## config.mk

```make
export PLATFORM = ihp-sg13g2
export DESIGN_NAME = rs_int_scheduler_flat
export DESIGN_NICKNAME = d
export VERILOG_FILES = /design/src/rtl/rs_int_scheduler_if.sv /design/src/rtl/rs_int_scheduler.sv /design/src/flat_wrapper.sv
export SDC_FILE = /design/constraint.sdc
export NUM_CORES = 1
export LEC_CHECK = 0
export BUFFER_PORTS_ARGS = -buffer_cell sg13g2_buf_2
export CORE_AREA = 18 18 81 84
export DETAILED_ROUTE_END_ITERATION = 10
export DIE_AREA = 0 0 99 102
export PLACE_DENSITY = 0.49
export SLEW_MARGIN = 15
export SYNTH_ARGS = -nofsm -noshare
export SYNTH_HDL_FRONTEND = slang
export SYNTH_SLANG_ARGS = --single-unit
export TNS_END_PERCENT = 10
```

## constraint.sdc

```tcl
create_clock -name clk -period 1.3 [get_ports clk]
set_input_delay 0.13 -clock clk [delete_from_list [all_inputs] [get_ports clk]]
set_output_delay 0.13 -clock clk [all_outputs]
set_load 0.02 [all_outputs]
```

## src/rtl/rs_int_scheduler_if.sv

```systemverilog
// Dispatch, RS-line and FU-issue signals of the integer RS scheduler.
// The environment side is master; the scheduler is slave.
interface rs_int_scheduler_if #(
  parameter int unsigned LINE_NUM = 4,
  parameter int unsigned IDX_W    = 2,
  parameter int unsigned CNT_W    = 3
);
  logic                dispatch_valid;
  logic                dispatch_ready;
  logic [LINE_NUM-1:0] line_write_en;
  logic                cdb_en;
  logic [LINE_NUM-1:0] line_ready;
  logic                issue_valid;
  logic                issue_ready;
  logic [IDX_W-1:0]    issue_sel;
  logic [LINE_NUM-1:0] line_valid;
  logic [CNT_W-1:0]    free_count;

  modport master (
    output dispatch_valid, cdb_en, line_ready, issue_ready,
    input  dispatch_ready, line_write_en, issue_valid, issue_sel, line_valid, free_count
  );

  modport slave (
    input  dispatch_valid, cdb_en, line_ready, issue_ready,
    output dispatch_ready, line_write_en, issue_valid, issue_sel, line_valid, free_count
  );
endinterface

```

## src/rtl/rs_int_scheduler.sv

```systemverilog
// Integer RS scheduler: allocates free lines to dispatched uops and issues
// ready lines round-robin to the integer FU over a valid/ready handshake.
module rs_int_scheduler #(
  parameter int unsigned LINE_NUM = 4,
  parameter int unsigned IDX_W    = 2,
  parameter int unsigned CNT_W    = 3
) (
  input  logic              clk,
  input  logic              rst,
  input  logic              flush,
  rs_int_scheduler_if.slave bus
);

  logic [LINE_NUM-1:0] line_valid;
  logic                issue_valid;
  logic [IDX_W-1:0]    issue_sel;
  logic [IDX_W-1:0]    rr_ptr;

  logic [CNT_W-1:0]    free_cnt_c;
  logic [LINE_NUM-1:0] alloc_oh_c;
  logic                accept_c;
  logic                dispatch_ready_c;
  logic [LINE_NUM-1:0] held_oh_c;
  logic [LINE_NUM-1:0] cand_c;
  logic                cand_found_c;
  logic [IDX_W-1:0]    cand_sel_c;
  logic                complete_c;
  logic                load_c;

  // Free-line count and lowest-index free line
  always_comb begin
    free_cnt_c = '0;
    alloc_oh_c = '0;
    for (int i = 0; i < int'(LINE_NUM); i++) begin
      free_cnt_c = free_cnt_c + CNT_W'(!line_valid[i]);
    end
    for (int i = int'(LINE_NUM) - 1; i >= 0; i--) begin
      if (!line_valid[i]) begin
        alloc_oh_c    = '0;
        alloc_oh_c[i] = 1'b1;
      end
    end
  end

  // CDB writes win over allocation inside the lines, so dispatch stalls on cdb_en
  assign dispatch_ready_c = (free_cnt_c != '0) && !bus.cdb_en && !flush;
  assign accept_c         = bus.dispatch_valid && dispatch_ready_c && !rst;

  // Candidates exclude the line held (and possibly completing) in the output register
  always_comb begin
    held_oh_c = '0;
    if (issue_valid) begin
      held_oh_c[issue_sel] = 1'b1;
    end
    cand_c = line_valid & bus.line_ready & ~held_oh_c;
  end

  // Round-robin pick: first candidate at or above rr_ptr, wrapping
  always_comb begin
    cand_found_c = 1'b0;
    cand_sel_c   = '0;
    for (int i = 0; i < int'(LINE_NUM); i++) begin
      if (!cand_found_c && cand_c[rr_ptr + IDX_W'(i)]) begin
        cand_found_c = 1'b1;
        cand_sel_c   = rr_ptr + IDX_W'(i);
      end
    end
  end

  assign complete_c = issue_valid && bus.issue_ready;
  assign load_c     = !issue_valid || bus.issue_ready;

  always_ff @(posedge clk or posedge rst) begin
    if (rst) begin
      line_valid  <= '0;
      issue_valid <= 1'b0;
      issue_sel   <= '0;
      rr_ptr      <= '0;
    end else if (flush) begin
      line_valid  <= '0;
      issue_valid <= 1'b0;
      rr_ptr      <= '0;
    end else begin
      line_valid <= (line_valid | (accept_c ? alloc_oh_c : '0)) &
                    ~(complete_c ? held_oh_c : '0);
      if (load_c) begin
        issue_valid <= cand_found_c;
        if (cand_found_c) begin
          issue_sel <= cand_sel_c;
          rr_ptr    <= cand_sel_c + IDX_W'(1);
        end
      end
    end
  end

  assign bus.dispatch_ready = dispatch_ready_c;
  assign bus.line_write_en  = accept_c ? alloc_oh_c : '0;
  assign bus.issue_valid    = issue_valid;
  assign bus.issue_sel      = issue_sel;
  assign bus.line_valid     = line_valid;
  assign bus.free_count     = free_cnt_c;

endmodule

```

## src/flat_wrapper.sv

```systemverilog
// flat-port wrapper written by rule: the top's interface ports become plain ports
module rs_int_scheduler_flat 
#(
  parameter int unsigned LINE_NUM = 4,
  parameter int unsigned IDX_W    = 2,
  parameter int unsigned CNT_W    = 3
)
  (clk, rst, flush, bus_dispatch_valid, bus_cdb_en, bus_line_ready, bus_issue_ready, bus_dispatch_ready, bus_line_write_en, bus_issue_valid, bus_issue_sel, bus_line_valid, bus_free_count);
  rs_int_scheduler_if #(.LINE_NUM(LINE_NUM), .IDX_W(IDX_W), .CNT_W(CNT_W)) bus_i ();
  input  logic clk;
  input  logic rst;
  input  logic flush;
  input wire logic [$bits(bus_i.dispatch_valid)-1:0] bus_dispatch_valid;
  input wire logic [$bits(bus_i.cdb_en)-1:0] bus_cdb_en;
  input wire logic [$bits(bus_i.line_ready)-1:0] bus_line_ready;
  input wire logic [$bits(bus_i.issue_ready)-1:0] bus_issue_ready;
  output wire logic [$bits(bus_i.dispatch_ready)-1:0] bus_dispatch_ready;
  output wire logic [$bits(bus_i.line_write_en)-1:0] bus_line_write_en;
  output wire logic [$bits(bus_i.issue_valid)-1:0] bus_issue_valid;
  output wire logic [$bits(bus_i.issue_sel)-1:0] bus_issue_sel;
  output wire logic [$bits(bus_i.line_valid)-1:0] bus_line_valid;
  output wire logic [$bits(bus_i.free_count)-1:0] bus_free_count;
  assign bus_i.dispatch_valid = bus_dispatch_valid;
  assign bus_i.cdb_en = bus_cdb_en;
  assign bus_i.line_ready = bus_line_ready;
  assign bus_i.issue_ready = bus_issue_ready;
  assign bus_dispatch_ready = bus_i.dispatch_ready;
  assign bus_line_write_en = bus_i.line_write_en;
  assign bus_issue_valid = bus_i.issue_valid;
  assign bus_issue_sel = bus_i.issue_sel;
  assign bus_line_valid = bus_i.line_valid;
  assign bus_free_count = bus_i.free_count;
  rs_int_scheduler #(.LINE_NUM(LINE_NUM), .IDX_W(IDX_W), .CNT_W(CNT_W)) u_core (.clk(clk), .rst(rst), .flush(flush), .bus(bus_i));
endmodule
```

==> flow_summary.json, run 1 <==
{
  "netlist-cell-type-count": 28,
  "power_mw": 0.5836,
  "cts_tree": "built",
  "finalSetupViolations": 0,
  "grt_pass1_vias": 702,
  "slew_violations": 0,
  "grt_antenna_before_repair": 0,
  "worstPathArrival_ns": 1.24,
  "outcome": "complete, no violations",
  "r2r-start": "u_core.bus.issue_sel[1]$_DFFE_PP0P_",
  "start_kind": "flip-flop",
  "relSlewSlack": 0.9188,
  "period_needed_ns": 1.191,
  "portBuffers": 24,
  "yosysSeqAreaShare": 0.3627,
  "worst-setup-path-type": "flip-flop to flip-flop",
  "fanout_violations": 0,
  "synth_seq_cells": 9,
  "ctsLongestPathBuffers": 2,
  "setup_tns_ns": 0,
  "h-tree-depth": 1,
  "reg2reg_setup_slack_ns": 0.11,
  "netlist_instances": 87,
  "grt_overflow_total": 0,
  "drc": 0,
  "rsz0062_at_grt": "no",
  "finalCritPeriodShare": 0.9164,
  "path_clk_slew_ns": 0.06,
  "ctsHoldBuffers": 0,
  "cp_max_fo": 7,
  "p_leak_nw": 159.3,
  "fmaxAchievable_ghz": 0.8394,
  "slowest_delay_ns": 0.24,
  "diodes": 0,
  "die_x_um": 99,
  "hold_depth": 2,
  "powerDensity_nw_per_um2": 385.7,
  "grt_pass1_wl_mm": 4.644,
  "synth_nets": 97,
  "clock_skew_ns": 0.005836,
  "dieArea_um2": 10100,
  "drt-initial-drc-count": 34,
  "numCtsBuffers": 3,
  "firstDrtPassIters": 4,
  "hold_viol": 0,
  "hold_path_end": "u_core.bus.issue_valid$_DFFE_PP0P_",
  "drive_gt1_frac": 0.2742,
  "core_um2": 4010,
  "ios": 25,
  "worst-r2r-cell-count": 6,
  "dp_slack_ns": 0.09845,
  "endpoint_kind": "flip-flop",
  "r2r-end": "u_core.bus.issue_sel[1]$_DFFE_PP0P_",
  "dp_hpwl_mm": 2.475,
  "path_buf_inv": 0,
  "drv_cap": 0,
  "initial_core_util": 0.3032,
  "cp_cell_sequence": "nand3b_1 -> nand2_2 -> nand4_1 -> and2_2 -> and2_1 -> mux2_1",
  "path_delay_family": "simple AND/OR/NAND/NOR gates",
  "worst_slack_ns": 0.1087,
  "die_h_um": 102,
  "ant_nets": 0,
  "clk_latency_ns": 0.16,
  "num_rows": 17,
  "hp-start": "flush",
  "fin_hold_ws_ns": 0.1573,
  "most-common-layout-cells": "buf_2 (27), inv_1 (13), buf_1 (11)",
  "syn_area_um2": 1216,
  "cpMaxStageDelayCell": "dfrbpq_1",
  "wl_per_cell_um": 23.76,
  "required_ns": 1.35,
  "taps": 0,
  "final_common_cell": "buf_2",
  "via_per_inst": 5.790,
  "via_count": 718,
  "hp-class": "primary input to flip-flop",
  "areaGrowthSynthToFinish_pct": 24.48,
  "worstMarginPinSlew_ns": 0.2035,
  "peakVddDrop_mv": 7.462,
  "nets": 135,
  "gp_congestion": 0.4835,
  "track_usage": 0.04276,
  "critPathLaunch": "u_core.bus.issue_sel[1]$_DFFE_PP0P_",
  "avgSynthCellArea_um2": 13.97,
  "ctsRootBufferMaster": "buf_2",
  "yosysWarningCount": 1,
  "cts_sinks": 9,
  "grt_max_degree": 9,
  "routed_wl_mm": 2.946
}
[synthesized netlist by cell type (all sizes together)]
library cell	n	share of area
nor2	6	0.036
xor2	1	0.012
nor3	3	0.028
a221oi	7	0.084
mux2	1	0.015
nand2	9	0.057
a21oi	6	0.045
nand4	1	0.0090
nor2b	2	0.018
o21ai	5	0.037
dfrbpq	9	0.36
and2	6	0.046
xnor2	3	0.036
a22oi	1	0.0089
nor4	1	0.0090
a21o	1	0.010
nand3	4	0.030
nand3b	3	0.031
nand2b	1	0.0075
and4	1	0.012
and3	2	0.021
inv	12	0.054
buf	2	0.031
[cell families after synthesis]
group           after synthesis  share of synthesized area
simple gates                 39                     0.3045
buf+inv                      14                    0.08508
compound gates               20                     0.1850
flops                         9                     0.3627
xor+xnor                      4                    0.04776
mux                           1                    0.01493
[layer usage]
metal	vias up	GRT usage	wire, um
Metal3	12	0.06466	1320
Metal4	0	0	40
Metal1	386	-	-
Metal2	320	0.1110	1585
Metal5	-	0	0
[area by class of cell]
class                           instances  area (um^2)
Fill cell                             280         2497
Clock inverter                          1        5.443
Clock buffer                            3        27.22
Sequential cell                         9        446.3
Inverter                               12        65.32
Timing Repair Buffer                   35        297.6
Multi-Input combinational cell         64        671.3
[power by group]
part | total, mW | internal [mW] | switching (mW)
logic | 0.0716 | 0.0304 | 0.0412
clock network | 0.114 | 0.0483 | 0.0651
registers | 0.398 | 0.388 | 0.00991
total | 0.584 | 0.467 | 0.116
[state kept, by name, summed over array words and instances (netlist names)]
register / cells
u_core.bus.issue_valid: 1
u_core.bus.line_valid: 4
u_core.rr_ptr: 2
u_core.bus.issue_sel: 2
[worst max path at each step]
stage	end	slack, ns	cells past startpoint
finish	u_core.bus.issue_sel[1]$_DFFE_PP0P_	0.11	6
CTS	u_core.bus.issue_sel[0]$_DFFE_PP0P_	0.08	6
global route	bus_line_write_en[1]	0.002	7
global placement	u_core.bus.issue_sel[1]$_DFFE_PP0P_	0.13	6
floorplan	bus_line_write_en[2]	0.12	7
detailed placement	u_core.bus.issue_sel[1]$_DFFE_PP0P_	0.1	6
[per-stage QoR]
step / area [um^2] / util / std cells
6_report: 1513 / 0.3774 / 124
4_1_cts: 1471 / 0.3670 / 119
2_1_floorplan: 1216 / - / 87
3_5_place_dp: 1439 / 0.3588 / 115
5_1_grt: 1513 / 0.3774 / 124
3_3_place_gp: 1439 / 0.3588 / 115
[repair_timing]
item	CTS	global route
resized for setup	0	3
endpoints found under the setup margin	0	4
setup buffers	0	5
[worst reg2reg max path, stage delays in order, from the launching register on]
cell,delay [ns]
dfrbpq_1,0.24
nand3b_1,0.19
nand2_2,0.08
nand4_1,0.17
and2_2,0.16
and2_1,0.10
mux2_1,0.13
Power figures use the tool's default switching activity.
==> run 2, diff against run 1 <==
--- a/config.mk
+++ b/config.mk
@@ -5,11 +5,11 @@
 export SDC_FILE = /design/constraint.sdc
 export NUM_CORES = 1
 export LEC_CHECK = 0
-export BUFFER_PORTS_ARGS = -buffer_cell sg13g2_buf_2
 export CORE_AREA = 18 18 81 84
 export DETAILED_ROUTE_END_ITERATION = 10
 export DIE_AREA = 0 0 99 102
-export PLACE_DENSITY = 0.49
+export DONT_BUFFER_PORTS = 1
+export PLACE_DENSITY = 0.41
 export SLEW_MARGIN = 15
 export SYNTH_ARGS = -nofsm -noshare
 export SYNTH_HDL_FRONTEND = slang
==> flow_summary.json, run 2 (synthesis gave the netlist of run 1 again) <==
{
  "path_clk_slew_ns": 0.05,
  "intPower_mw": 0.4569,
  "swShare": 0.1828,
  "fin_util": 0.3407,
  "nets": 118,
  "hp-start": "flush",
  "most-common-layout-cells": "inv_1 (13), buf_1 (12), nand2_1 (8), buf_2 (8), dfrbpq_1 (8)",
  "wl_metal3_mm": 1.213,
  "grt_pass1_wl_mm": 4.572,
  "via_count": 652,
  "wl_metal2_mm": 1.615,
  "ios": 25,
  "grt_pass1_vias": 711,
  "outcome": "complete, no violations",
  "wl_per_cell_um": 26.54,
  "p_leak_nw": 166.9,
  "worstPathArrival_ns": 1.25,
  "cp_cell_sequence": "nor2b_2 -> a21o_1 -> nand4_1 -> and2_2 -> and2_1 -> mux2_1",
  "endpoint_kind": "flip-flop",
  "ctsLongestPathBuffers": 2,
  "cts_sinks": 9,
  "peakVddDrop_mv": 1.992,
  "drc": 0,
  "drt-initial-drc-count": 33,
  "top_register": "u_core.bus.line_valid",
  "cp_max_fo": 5,
  "required_ns": 1.34,
  "period_needed_ns": 1.206,
  "dp_slack_ns": 0.1504,
  "grt_antenna_before_repair": 0,
  "initial_core_util": 0.3032,
  "gp_congestion": 0.4599,
  "rsz0062_at_grt": "yes",
  "ctsRootBufferMaster": "buf_2",
  "slowest_delay_ns": 0.22,
  "worst-r2r-cell-count": 6,
  "drive_gt1_frac": 0.1308,
  "relSlewSlack": 0.9166,
  "wl_metal4_um": 11,
  "firstDrtPassIters": 4,
  "slew_violations": 0,
  "numCtsBuffers": 3,
  "finalSetupViolations": 0,
  "finalCritPeriodShare": 0.9279,
  "postPlaceCellArea_um2": 1301,
  "fmaxAchievable_ghz": 0.8290,
  "cpMaxStageDelayCell": "dfrbpq_1",
  "setup_tns_ns": 0,
  "h-tree-depth": 1,
  "r2r-end": "u_core.bus.issue_sel[1]$_DFFE_PP0P_",
  "dieArea_um2": 10100,
  "areaGrowthSynthToFinish_pct": 12.39,
  "portBuffers": 0,
  "final_common_cell": "inv_1",
  "ant_nets": 0,
  "hold_path_end": "u_core.rr_ptr[0]$_DFFE_PP0P_",
  "start_kind": "flip-flop",
  "worst-setup-path-type": "flip-flop to flip-flop",
  "track_usage": 0.04203,
  "powerDensity_nw_per_um2": 409.3,
  "cts_tree": "built",
  "clock_skew_ns": 0.004474,
  "worstMarginPinSlew_ns": 0.2090,
  "taps": 0,
  "p_clk_frac": 0.187,
  "routed_wl_mm": 2.840,
  "die_x_um": 99,
  "worst_slack_ns": 0.09371,
  "die_h_um": 102,
  "num_rows": 17,
  "hold_depth": 1,
  "fanout_violations": 0,
  "r2r-start": "u_core.bus.issue_valid$_DFFE_PP0P_",
  "switchingPower_mw": 0.1022,
  "dp_hpwl_mm": 2.426,
  "path_buf_inv": 0,
  "grt_max_degree": 9,
  "clk_latency_ns": 0.15,
  "fin_hold_ws_ns": 0.02311,
  "sequentialPowerShare": 0.707,
  "reg2reg_setup_slack_ns": 0.09,
  "drv_cap": 0,
  "comb_power_share": 0.106,
  "largestRegisters": "u_core.bus.line_valid (4), u_core.bus.issue_sel (2), u_core.rr_ptr (2)",
  "path_delay_family": "simple AND/OR/NAND/NOR gates",
  "hold_viol": 0,
  "largest_reg_flops": 4,
  "core_um2": 4010,
  "diodes": 0,
  "via_per_inst": 6.093,
  "fin_area_um2": 1366,
  "grt_overflow_total": 0,
  "hp-class": "primary input to flip-flop"
}
==> run 2: worst max path at each step <==
stage	from	endpoint	slack [ns]	cells after the start
2_1_floorplan	u_core.bus.line_valid[0]$_DFF_PP0_	bus_line_write_en[2]	0.12	7
3_3_place_gp	u_core.bus.issue_sel[0]$_DFFE_PP0P_	u_core.rr_ptr[1]$_DFFE_PP0P_	0.15	6
3_5_place_dp	u_core.bus.line_valid[0]$_DFF_PP0_	u_core.rr_ptr[1]$_DFFE_PP0P_	0.15	6
4_1_cts	u_core.bus.line_valid[1]$_DFF_PP0_	bus_line_write_en[2]	0.07	6
5_1_grt	u_core.bus.line_valid[1]$_DFF_PP0_	bus_line_write_en[3]	-0.001	7
6_report	u_core.bus.issue_valid$_DFFE_PP0P_	u_core.bus.issue_sel[1]$_DFFE_PP0P_	0.09	6
==> run 2: worst reg2reg max path, stage delays in order, from the launching register on <==
cell	delay (ns)
dfrbpq_1	0.22
nor2b_2	0.18
a21o_1	0.14
nand4_1	0.17
and2_2	0.17
and2_1	0.10
mux2_1	0.13
==> run 2: power groups by stage <==
| stage | sequential, mW | combinational, mW | clock [mW] |
|---|---|---|---|
| after floorplan | 0.407 | 0.0346 | 0 |
| after global placement | 0.401 | 0.0579 | 0 |
| after detailed placement | 0.401 | 0.0573 | 0 |
| after CTS | 0.395 | 0.0577 | 0.110 |
| after global routing | 0.395 | 0.0664 | 0.125 |
| final | 0.395 | 0.0592 | 0.105 |
==> run 2: layer usage <==
metal	up-vias	part of all wire	GRT usage
Metal1	352	-	-
Metal2	294	0.57	0.1091
Metal3	6	0.43	0.06355
Metal4	0	0.0039	0
Metal5	-	0	0
==> run 2: cell type report <==
cell class                 count  area (um^2)
clock inverter                 1        5.443
multi-input combinational     64        676.8
sequential                     9        442.7
inverter                      12        65.32
timing repair buffer          18        148.8
clock buffer                   3        27.22
fill                         285         2644
==> run 2: stage by stage <==
step	cells	power, mW
after floorplan	87	0.4416
after global placement	101	0.4592
after detailed placement	101	0.4583
after CTS	106	0.5622
after global routing	107	0.5870
final	107	0.5592
==> run 2: repair_timing <==
item                       in CTS  in global routing
setup buffers                   1                  0
resized for setup               0                  3
setup endpoints to repair       3                  5
pin swaps                       1                  1
cloned                          0                  0
hold buffers                    0                  1
hold endpoints to repair        0                  1
==> run 3, diff against run 2 <==
--- a/config.mk
+++ b/config.mk
@@ -5,11 +5,10 @@
 export SDC_FILE = /design/constraint.sdc
 export NUM_CORES = 1
 export LEC_CHECK = 0
-export CORE_AREA = 18 18 81 84
+export CORE_UTILIZATION = 25
 export DETAILED_ROUTE_END_ITERATION = 10
-export DIE_AREA = 0 0 99 102
 export DONT_BUFFER_PORTS = 1
-export PLACE_DENSITY = 0.41
+export PLACE_DENSITY = 0.34
 export SLEW_MARGIN = 15
 export SYNTH_ARGS = -nofsm -noshare
 export SYNTH_HDL_FRONTEND = slang
==> flow_summary.json, run 3 (synthesis gave the netlist of run 1 again) <==
{
  "post-cts-setup-buffers": 0,
  "die_x_um": 104.7,
  "fmaxAchievable_ghz": 0.8490,
  "via_count": 640,
  "gp_congestion": 0.4774,
  "hp-class": "primary input to flip-flop",
  "ios": 25,
  "crit_top_cell": "nand3_1",
  "final_common_cell": "inv_1",
  "worst-setup-path-type": "flip-flop to flip-flop",
  "taps": 0,
  "fin_hold_ws_ns": 0.01609,
  "clock_skew_ns": 0.003136,
  "largestRegisters": "u_core.bus.line_valid (4), u_core.bus.issue_sel (2), u_core.rr_ptr (2)",
  "fin_util": 0.2886,
  "wl_metal3_mm": 1.156,
  "dieArea_um2": 10970,
  "worstPathArrival_ns": 1.21,
  "peakVddDrop_mv": 2.606,
  "p_leak_nw": 210.3,
  "grt_max_degree": 9,
  "cpMaxStageDelayCell": "dfrbpq_2",
  "slowest_delay_ns": 0.22,
  "rsz0062_at_grt": "no",
  "num_rows": 18,
  "period_needed_ns": 1.178,
  "wl_metal2_mm": 1.766,
  "top_layer_used": "Metal4",
  "setup_tns_ns": 0,
  "relSlewSlack": 0.9096,
  "routed_wl_mm": 2.952,
  "required_ns": 1.33,
  "start_kind": "flip-flop",
  "largest_reg_flops": 4,
  "path_buf_inv": 0,
  "drt-initial-drc-count": 32,
  "top_register": "u_core.bus.line_valid",
  "endpoint_kind": "flip-flop",
  "cp_max_fo": 7,
  "firstDrtPassIters": 4,
  "drc": 0,
  "die_h_um": 104.7,
  "ctsRootBufferMaster": "buf_2",
  "cts_tree": "built",
  "cts_sinks": 9,
  "diodes": 0,
  "wl_per_cell_um": 27.85,
  "h-tree-depth": 1,
  "path_delay_family": "compound AO/OA/AOI/OAI gates",
  "finalCritPeriodShare": 0.9060,
  "worstMarginPinSlew_ns": 0.2266,
  "slew_violations": 0,
  "drv_cap": 0,
  "dp_hpwl_mm": 2.527,
  "hold_viol": 0,
  "wl_metal4_um": 28,
  "most-common-layout-cells": "inv_1 (13), buf_2 (10), buf_1 (10)",
  "dp_slack_ns": 0.08208,
  "grt_overflow_total": 0,
  "areaGrowthSynthToFinish_pct": 11.64,
  "finalSetupViolations": 0,
  "clk_latency_ns": 0.16,
  "outcome": "complete, no violations",
  "numCtsBuffers": 3,
  "path_clk_slew_ns": 0.06,
  "ctsHoldBuffers": 0,
  "grt_pass1_wl_mm": 4.651,
  "powerDensity_nw_per_um2": 415.7,
  "fanout_violations": 0,
  "nets": 117,
  "fill_cells": 340,
  "track_usage": 0.04022,
  "ant_nets": 0,
  "grt_pass1_vias": 689,
  "worst_slack_ns": 0.1222,
  "initial_core_util": 0.2585,
  "power_mw": 0.5642,
  "grt_antenna_before_repair": 0,
  "via_per_inst": 6.038,
  "portBuffers": 0,
  "drive_gt1_frac": 0.1698,
  "cp_cell_sequence": "nand3_1 -> nand3_1 -> a221oi_1 -> o21ai_1 -> xnor2_1 -> a21oi_1",
  "core_um2": 4703,
  "ctsLongestPathBuffers": 2
}
[run 3: cell count changes in the layout (fill, tap and decap cells not counted)]
cell,delta
dlygate4sd3_1,-1
dfrbpq_2,+2
dfrbpq_1,-2
buf_2,+2
buf_1,-2
[run 3: path summary, 6_finish.rpt]
check / startpoint / endpoint / slack (ns) / depth (start not counted)
setup / recovery: u_core.bus.issue_sel[0]$_DFFE_PP0P_ / u_core.rr_ptr[1]$_DFFE_PP0P_ / 0.12 / 6
hold / removal: flush / u_core.bus.issue_valid$_DFFE_PP0P_ / 0.02 / 1
setup reg to reg: u_core.bus.issue_sel[0]$_DFFE_PP0P_ / u_core.rr_ptr[1]$_DFFE_PP0P_ / 0.12 / 6
hold reg to reg: u_core.bus.line_valid[3]$_DFF_PP0_ / u_core.bus.line_valid[3]$_DFF_PP0_ / 0.35 / 2
max in group asynchronous: rst / u_core.bus.line_valid[2]$_DFF_PP0_ / 0.84 / 2
min in group asynchronous: rst / u_core.bus.line_valid[3]$_DFF_PP0_ / 0.20 / 1
[run 3: per-layer routing]
metal,GRT usage,up-vias
Metal5,0,-
Metal2,0.1065,285
Metal1,-,351
Metal3,0.06045,4
Metal4,0,0
[run 3: layout make-up]
| type | count | area (um^2) | share of cell area |
|---|---|---|---|
| multi-input cells | 64 | 676.8 | 0.4987 |
| flip-flops and latches | 9 | 446.3 | 0.3289 |
| repair buffers | 17 | 136.1 | 0.1003 |
| inverters | 12 | 65.32 | 0.04813 |
| clock buffers | 3 | 27.22 | 0.02005 |
| clock inverters | 1 | 5.443 | 0.004011 |
[run 3: worst reg2reg max path, stage delays in order (launching register included)]
cell and delay, ns:
dfrbpq_2 0.22, nand3_1 0.06, nand3_1 0.19, a221oi_1 0.19
o21ai_1 0.16, xnor2_1 0.13, a21oi_1 0.10
[run 3: report_power, final]
group / internal, mW / switching [mW] / total, mW
combinational: 0.0202 / 0.0352 / 0.0554
clock: 0.0481 / 0.0602 / 0.108
sequential: 0.389 / 0.0108 / 0.400
total: 0.458 / 0.106 / 0.564
[run 3: what timing repair did]
action                     in CTS  in global routing
hold endpoints to repair        0                  0
resized for setup               0                  5
setup endpoints to repair       0                  4
[run 3: metrics by stage]
step                      area (um^2)  std cells
after floorplan                  1216         87
after global placement           1312        102
after detailed placement         1312        102
after CTS                        1344        106
after global routing             1357        106
final                            1357        106
